`src/rtl/mem_stage.sv`:
```
// mem_stage: memory-access stage between execute and write-back.
// Owns the data memory and performs the loads and stores addressed by ACIn.
// Holds the MEM/WB pipeline register that feeds write-back directly.
// A wait-state counter (MEM_WAIT, 0..3) models a slow memory and raises busy
// while an access is outstanding.
//
// Ports
//   clock, reset      rising-edge clock, asynchronous active-low reset
//   stallIn           freeze: MEM/WB, counter and memory all hold
//   flush             synchronous squash (priority over stallIn)
//   validIn           execute presents an instruction
//   WRIn/RMIn/MRIn/MWIn, ACIn, storeData, rdIn   instruction fields
//   busy              stage is in a wait state; execute must hold
//   validOut, WR, RM, ACOUT, MEMOUT, rd           MEM/WB register to write-back
module mem_stage #(
  parameter int ADDR_W   = 8,
  parameter int MEM_WAIT = 0
) (
  input  logic       clock,
  input  logic       reset,
  input  logic       stallIn,
  input  logic       flush,
  input  logic       validIn,
  input  logic       WRIn,
  input  logic       RMIn,
  input  logic       MRIn,
  input  logic       MWIn,
  input  logic [7:0] ACIn,
  input  logic [7:0] storeData,
  input  logic [1:0] rdIn,
  output logic       busy,
  output logic       validOut,
  output logic       WR,
  output logic       RM,
  output logic [7:0] ACOUT,
  output logic [7:0] MEMOUT,
  output logic [1:0] rd
);

  localparam logic [1:0] WAIT_CNT = 2'(MEM_WAIT);

  typedef enum logic {IDLE = 1'b0, WAIT = 1'b1} state_e;

  typedef struct packed {
    logic       wr;
    logic       rm;
    logic       mr;
    logic       mw;
    logic [7:0] ac;
    logic [7:0] sd;
    logic [1:0] rd;
  } op_t;

  state_e     state_q, state_d;
  logic [1:0] cnt_q, cnt_d;
  op_t        op_q, op_d;
  op_t        in_op, cop;      // cop: the op completing on this edge
  logic       accept, done, bubble, we;
  logic [ADDR_W-1:0] addr;
  logic [7:0] rdata;

  logic [7:0] mem_q [0:(1<<ADDR_W)-1];

  logic       valid_q, wr_q, rm_q;
  logic [7:0] ac_q, memout_q;
  logic [1:0] rd_q;

  always_comb begin
    in_op = '{wr: WRIn, rm: RMIn, mr: MRIn, mw: MWIn,
              ac: ACIn, sd: storeData, rd: rdIn};
  end

  assign accept = validIn & ~busy & ~stallIn & ~flush;

  // State register (also the latched instruction for a waiting access)
  always_ff @(posedge clock or negedge reset) begin
    if (!reset) begin
      state_q <= IDLE;
      cnt_q   <= 2'd0;
      op_q    <= '0;
    end else begin
      state_q <= state_d;
      cnt_q   <= cnt_d;
      op_q    <= op_d;
    end
  end

  // Next-state logic; also decides whether this edge completes or bubbles.
  always_comb begin
    state_d = state_q;
    cnt_d   = cnt_q;
    op_d    = op_q;
    done    = 1'b0;
    bubble  = 1'b0;
    cop     = in_op;
    case (state_q)
      IDLE: begin
        if (flush) begin
          bubble = 1'b1;
        end else if (!stallIn) begin
          if (accept && (!(in_op.mr | in_op.mw) || MEM_WAIT == 0)) begin
            done = 1'b1;
          end else if (accept) begin
            state_d = WAIT;
            cnt_d   = WAIT_CNT;
            op_d    = in_op;
            bubble  = 1'b1;
          end else begin
            bubble = 1'b1;
          end
        end
      end
      WAIT: begin
        if (flush) begin
          // abort: nothing is written
          state_d = IDLE;
          cnt_d   = 2'd0;
          bubble  = 1'b1;
        end else if (!stallIn) begin
          if (cnt_q == 2'd1) begin
            done    = 1'b1;
            cop     = op_q;
            state_d = IDLE;
            cnt_d   = 2'd0;
          end else begin
            cnt_d  = cnt_q - 2'd1;
            bubble = 1'b1;
          end
        end
      end
      default: begin
        state_d = IDLE;
        cnt_d   = 2'd0;
      end
    endcase
  end

  // Output logic
  always_comb begin
    busy = (state_q == WAIT);
  end

  // Data memory: read is pre-edge contents; MR&MW together is a store.
  assign addr  = cop.ac[ADDR_W-1:0];
  assign rdata = mem_q[addr];
  assign we    = done & cop.mw;

  always_ff @(posedge clock) begin
    if (we) mem_q[addr] <= cop.sd;
  end

  // MEM/WB register; a bubble clears only validOut and WR.
  always_ff @(posedge clock or negedge reset) begin
    if (!reset) begin
      valid_q  <= 1'b0;
      wr_q     <= 1'b0;
      rm_q     <= 1'b0;
      ac_q     <= 8'h00;
      memout_q <= 8'h00;
      rd_q     <= 2'd0;
    end else if (done) begin
      valid_q <= 1'b1;
      wr_q    <= cop.wr;
      rm_q    <= cop.rm;
      ac_q    <= cop.ac;
      rd_q    <= cop.rd;
      if (cop.mw)      memout_q <= cop.sd;
      else if (cop.mr) memout_q <= rdata;
    end else if (bubble) begin
      valid_q <= 1'b0;
      wr_q    <= 1'b0;
    end
  end

  assign validOut = valid_q;
  assign WR       = wr_q;
  assign RM       = rm_q;
  assign ACOUT    = ac_q;
  assign MEMOUT   = memout_q;
  assign rd       = rd_q;

endmodule

```
`config.mk`:
```
export PLATFORM = ihp-sg13g2
export DESIGN_NAME = mem_stage
export DESIGN_NICKNAME = d
export VERILOG_FILES = /design/src/rtl/mem_stage.sv
export SDC_FILE = /design/constraint.sdc
export NUM_CORES = 2
export LEC_CHECK = 0
export BUFFER_PORTS_ARGS = -buffer_cell sg13g2_buf_2
export CORE_MARGIN = 22
export CORE_UTILIZATION = 43
export CTS_CLUSTER_DIAMETER = 100
export DETAILED_ROUTE_END_ITERATION = 8
export PLACE_DENSITY = 0.59
export SYNTH_ARGS = -nofsm -noshare
export SYNTH_HDL_FRONTEND = slang
export SYNTH_SLANG_ARGS = --single-unit
```
`constraint.sdc`:
```
create_clock -name clock -period 3.17 [get_ports clock]
set_clock_uncertainty 0.1 [all_clocks]
set_input_delay 0.634 -clock clock [delete_from_list [all_inputs] [get_ports clock]]
set_output_delay 0.634 -clock clock [all_outputs]
set_load 0.02 [all_outputs]
```
[After elaboration in Yosys (flattened, before gate mapping)]
Memories as Yosys holds them, arrays and structs flattened. A register that Yosys moved wholly into a read port is not among the register bits.
Index checks and enable logic that the tools add are counted.
Operators by class
  $add $sub $neg: 1
  multipliers: 0
  div/mod/pow operators: 0
  order comparisons: 0
  equality and inequality tests: 2
  shift-type cells: 0
  mux-type cells: 30
  bitwise gates (word level): 7
  reductions and logical operators: 5
Operator list (count)
  22-bit 2-to-1 mux: 4
  1-bit 2-to-1 mux: 19
  2-bit 2-to-1 mux: 4
  1-bit case mux with 2 select lines: 3
  1-bit AND: 4
  2-bit AND reduction: 2
  2-bit nonzero test: 2
  3-bit inequality test, second input constant: 1
  1-bit NOT: 3
  2-bit by 1-bit equality test with 1-bit output, second input constant: 1
  2-bit by 1-bit subtractor with 2-bit output, second input constant: 1
  1-bit zero test: 1
Word-level totals
  bits in registers: 16
  latch bits: 0
  memory bits (writable): 2048
  ROM bits: 0
  input port bits: 27
  output and inout bits: 22
  word-level logic and storage cells: 53
  memories kept: 1
Memories
  mem_q: words 256, width 8, rd ports 1, clocked after memory_dff 1, wr ports 1, RTL line 62  | logic [7:0] mem_q [0:(1<<ADDR_W)-1];

[Longest topological paths before layout]
  word-level depth: 11
  mapped depth: 16
  depth with buffers taken out: 9

[Worst setup path before layout]
No wires, ideal clock.
  kind: in2reg
  start: input port flush
  end: register memout_q[4], in the netlist MEMOUT[4], read port of mem_q
  setup time: 0.126 ns
  arrival: 1.981 ns
  setup slack: 0.964 ns
  stages on the path: 15
  cell sequence: buf_4 > nor2b_2 > buf_8 > and3_2 > buf_8 > buf_16 > nor2_1 > buf_4 > buf_8 > a22oi_1 > o21ai_1 > nor4_2 > nand4_1 > nor4_2 > o21ai_1
On the way
  cells in the longest elaborated chain, start to end: 7
  elaborated cells between the ends (all ways): 11
RTL lines
  from (decl): RTL line 22  | input logic flush,
  1-bit NOT: RTL line 73  | assign accept = validIn & ~busy & ~stallIn & ~flush;
  1-bit AND: RTL line 73
  1-bit 2-to-1 mux: RTL line 101  | if (accept && (!(in_op.mr | in_op.mw) || MEM_WAIT == 0)) begin
  1-bit 2-to-1 mux: RTL line 100  | end else if (!stallIn) begin
  1-bit 2-to-1 mux: RTL line 98  | if (flush) begin
  1-bit case mux with 2 select lines: RTL line 96  | case (state_q)
  2-bit AND reduction (no source line)
  to (decl): RTL line 65  | logic [7:0] ac_q, memout_q;
Several ways; a longest one is shown, not always the timed one.
A chain may end at the register's enable or synchronous reset.

[Worst setup path in the final report]
  start: input port ACIn[0]
  end: register memout_q[1], in the netlist MEMOUT[1], read port of mem_q
On the way
  cells in the longest elaborated chain, start to end: 4
RTL lines
  from (decl): RTL line 28  | input logic [7:0] ACIn,
  22-bit 2-to-1 mux: RTL line 120  | if (cnt_q == 2'd1) begin
  22-bit 2-to-1 mux: RTL line 119  | end else if (!stallIn) begin
  22-bit 2-to-1 mux: RTL line 114  | if (flush) begin
  22-bit 2-to-1 mux (*): RTL line 96
Every way passes the cells marked *; elsewhere a longest branch is shown, timed or not.

==> summary.txt <==
Run
  • Number of max-cap violations: 0

Finish
  • Filler cell count: 23900
  • Post-route cell area: 225300 sq um
  • FF/Latch Area: 101500 sq um
  • Area of the multi-input gates: 68830 sq um
  • Layout cell share with drive strength beyond 1: 0.1074
  • Final #Nets: 13600
  • Finished Layout Cells: 13590
  • Synth-to-Final Area Change: 20.39%

STA
  • Relative slew slack: 0.7111
  • Fin crit share: 0.9538
  • RSZ-0062 raised after global routing: no
  • Setup violations, final: 0
  • Fin crit period: 3.023 ns
  • Max frequency: 330.8 MHz
  • Pins over their fanout limit: 2
  • Max-slew violation count: 0
  • Measured slew at the worst slew-check pin: 0.7245 ns
  • Final hold viol count: 0

Routing
  • DRC viols: 0
  • Routed vias: 88340
  • Routed Antenna Nets: 0
  • Number of DRC markers in iteration 0: 7421
  • Final wirelength: 575.7 mm
  • Vias per Instance: 6.499
  • Routed len/inst: 42.35 um
  • DRT Pass-1 Iters: 7

Worst setup path
  • Crit path max fanout: 8
  • Setup Crit Path Kind: input port to flip-flop
  • Worst EP arrival: 3.26 ns
  • Crit start category: input port
  • Critical Path RT: 3.40 ns
  • Crit end category: flip-flop
  • FF-to-FF setup slack: 0.22 ns

Floorplan
  • Die Ht: 703.7 um
  • I/O pin count: 49
  • Die X: 703.7 um
  • Row count: 174
  • Well Taps: 0
  • Die footprint: 495200 sq um
  • Initial Utilization: 0.4315
  • Core area: 433800 sq um

Clocking
  • CTS-repair resized insts: 0
  • TritonCTS Buffers: 343
  • Clock latency at the later pin of the worst-skew pair: 0.48 ns
  • Clock transition at the registers of the reported paths: 0.03 ns
  • TritonCTS Sinks: 2072
  • CTS Buffer Depth: 4
  • Clk Tree Root Cell: buf_16
  • CTS tree: done
  • Htree depth: 6

Pwr
  • Cell Pwr Density: 286.0 nW/um^2
  • Worst vdd ir: 23.67 mV
  • Tot Pwr: 0.06444 W
  • P_leak: 14440 nW

GRT
  • Initial antenna violation count: 9
  • Total global-route track usage: 0.1449
  • Largest net degree at the start of global routing: 17
  • Metal3 Use GR: 0.2464
  • Metal4 Use GR: 0.01628
  • GRT busiest layer: Metal2
  • Routing usage on Metal2: 0.3221
  • Grt total ovfl: 0
  • First-pass GRT wire length: 785.5 mm
  • Number of global-route vias before repair: 85790

Synth
  • Post-Syn Instances: 10220
  • Yosys reg bits: 2072
  • Seq/Total Area, Yosys: 0.5424
  • Ys flop type: dfrbpq_1
  • Post-synth top area cell: dfrbpq_1
  • Synth warn: 1
  • Mean Syn Cell Area: 18.31 sq um
  • Mapped cell area: 187200 sq um
  • Library cells used by synthesis: 37
  • Yosys top cell area share: 0.5424
  • Top area cells in the synthesized netlist: dfrbpq_1, o21ai_1, nand2_1, mux2_1, buf_4

Place
  • DPL Wire Length: 454.6 mm
  • DP Area: 208800 sq um
  • Port buffer count: 48
  • Dpl cells: 13220
  • Routability cong.: 0.5862

Min path
  • Hold/Removal Path Class: flip-flop to flip-flop

Outcome
  • Violated checks: fanout limit
  • Status: complete, but fails checks
[final timing paths]
path / start / end / cells past startpoint
worst max-delay path: ACIn[0] / MEMOUT[1] / 12
worst min-delay path: mem_q[34][0] / mem_q[34][0] / 2
worst max register to register: busy / MEMOUT[5] / 14
worst min register to register: mem_q[34][0] / mem_q[34][0] / 2
max in group asynchronous: reset / MEMOUT[6] / 4
min in group asynchronous: reset / validOut / 2
[layer usage]
| layer | wire [um] | part of all wire | up-vias |
|---|---|---|---|
| Metal2 | 257100 | 0.45 | 42390 |
| Metal3 | 267400 | 0.46 | 4185 |
| Metal4 | 47210 | 0.082 | 211 |
| Metal1 | - | - | 41550 |
| Metal5 | 3959 | 0.0069 | - |
[registers in the layout, summed over array words and instances (netlist names)]
signal    count
rd            2
WR            1
RM            1
mem_q      2048
ACOUT         8
busy          1
validOut      1
MEMOUT        8
cnt_q         2
[layout make-up]
type	instances	share of cell area
Inverter	185	0.004477
Sequential cell	2072	0.4505
Tie cell	2048	0.06597
Antenna cell	2	0.00004832
Timing Repair Buffer	2140	0.1002
Multi-Input combinational cell	6778	0.3055
Clock inverter	4	0.0001530
Clock buffer	364	0.07319
[per-stage QoR]
stage | setup TNS [ns] | setup WS (ns) | util | hold WS (ns)
floorplan | 0 | 0.9636 | - | 0.1603
global placement | -1.401 | -0.2768 | 0.4812 | 0.1695
detailed placement | -0.8857 | -0.2748 | 0.4812 | 0.1733
CTS | 0 | 0.1674 | 0.5194 | 0.03725
global route | 0 | 0.06057 | 0.5194 | 0.05072
finish | 0 | 0.1466 | 0.5194 | 0.1779
[cell usage in the layout, fill, tap and decap left out, types with 315 or more instances in the layout]
| cell type | n |
|---|---|
| a21oi_1 | 321 |
| buf_1 | 1070 |
| buf_16 | 371 |
| buf_2 | 526 |
| buf_4 | 327 |
| dfrbpq_1 | 2072 |
| mux2_1 | 671 |
| nand2_1 | 1952 |
| nor2_1 | 315 |
| o21ai_1 | 2101 |
| tiehi | 2048 |
[kinds of logic after synthesis]
logic type,synth area share
multiplexers,0.08643
flip-flops,0.5424
AO/OA/AOI/OAI,0.1464
other,0.00003878
AND/OR/NAND/NOR,0.1349
buffers and inverters,0.08986
[worst max-delay path, stage by stage]
cell and delay [ns]:
buf_2 0.19, inv_1 0.24, nor2_2 0.27, nand2_1 0.22
buf_4 0.19, buf_4 0.14, o21ai_1 0.32, a21oi_1 0.14
a221oi_1 0.28, nand3_1 0.23, nor4_2 0.28, a21oi_1 0.11
[where the power goes]
group	switching (W)	total [W]	internal, W
logic	0.00222	0.00316	0.000938
registers	0.000126	0.0359	0.0358
clock network	0.00869	0.0254	0.0167
total	0.0110	0.0644	0.0534
[synthesized netlist by cell type (40+ instances only)]
cell / count
a21o_1: 40
a21oi_1: 321
a221oi_1: 224
a22oi_1: 153
and2_1: 102
buf_1: 43
buf_2: 465
buf_4: 534
buf_8: 138
dfrbpq_1: 2072
inv_1: 184
mux2_1: 671
mux4_1: 105
nand2_1: 1952
nand2b_1: 280
nand3_1: 128
nand4_1: 47
nor2_1: 315
nor3_1: 102
nor4_1: 77
o21ai_1: 2101
or2_1: 56
[repair_timing]
| action | in CTS | in global routing |
|---|---|---|
| setup buffers | 0 | 0 |
| hold buffers | 1 | 0 |
| endpoints found under the hold margin | 1 | 0 |
Note: power is estimated with default switching activity, not from simulation.
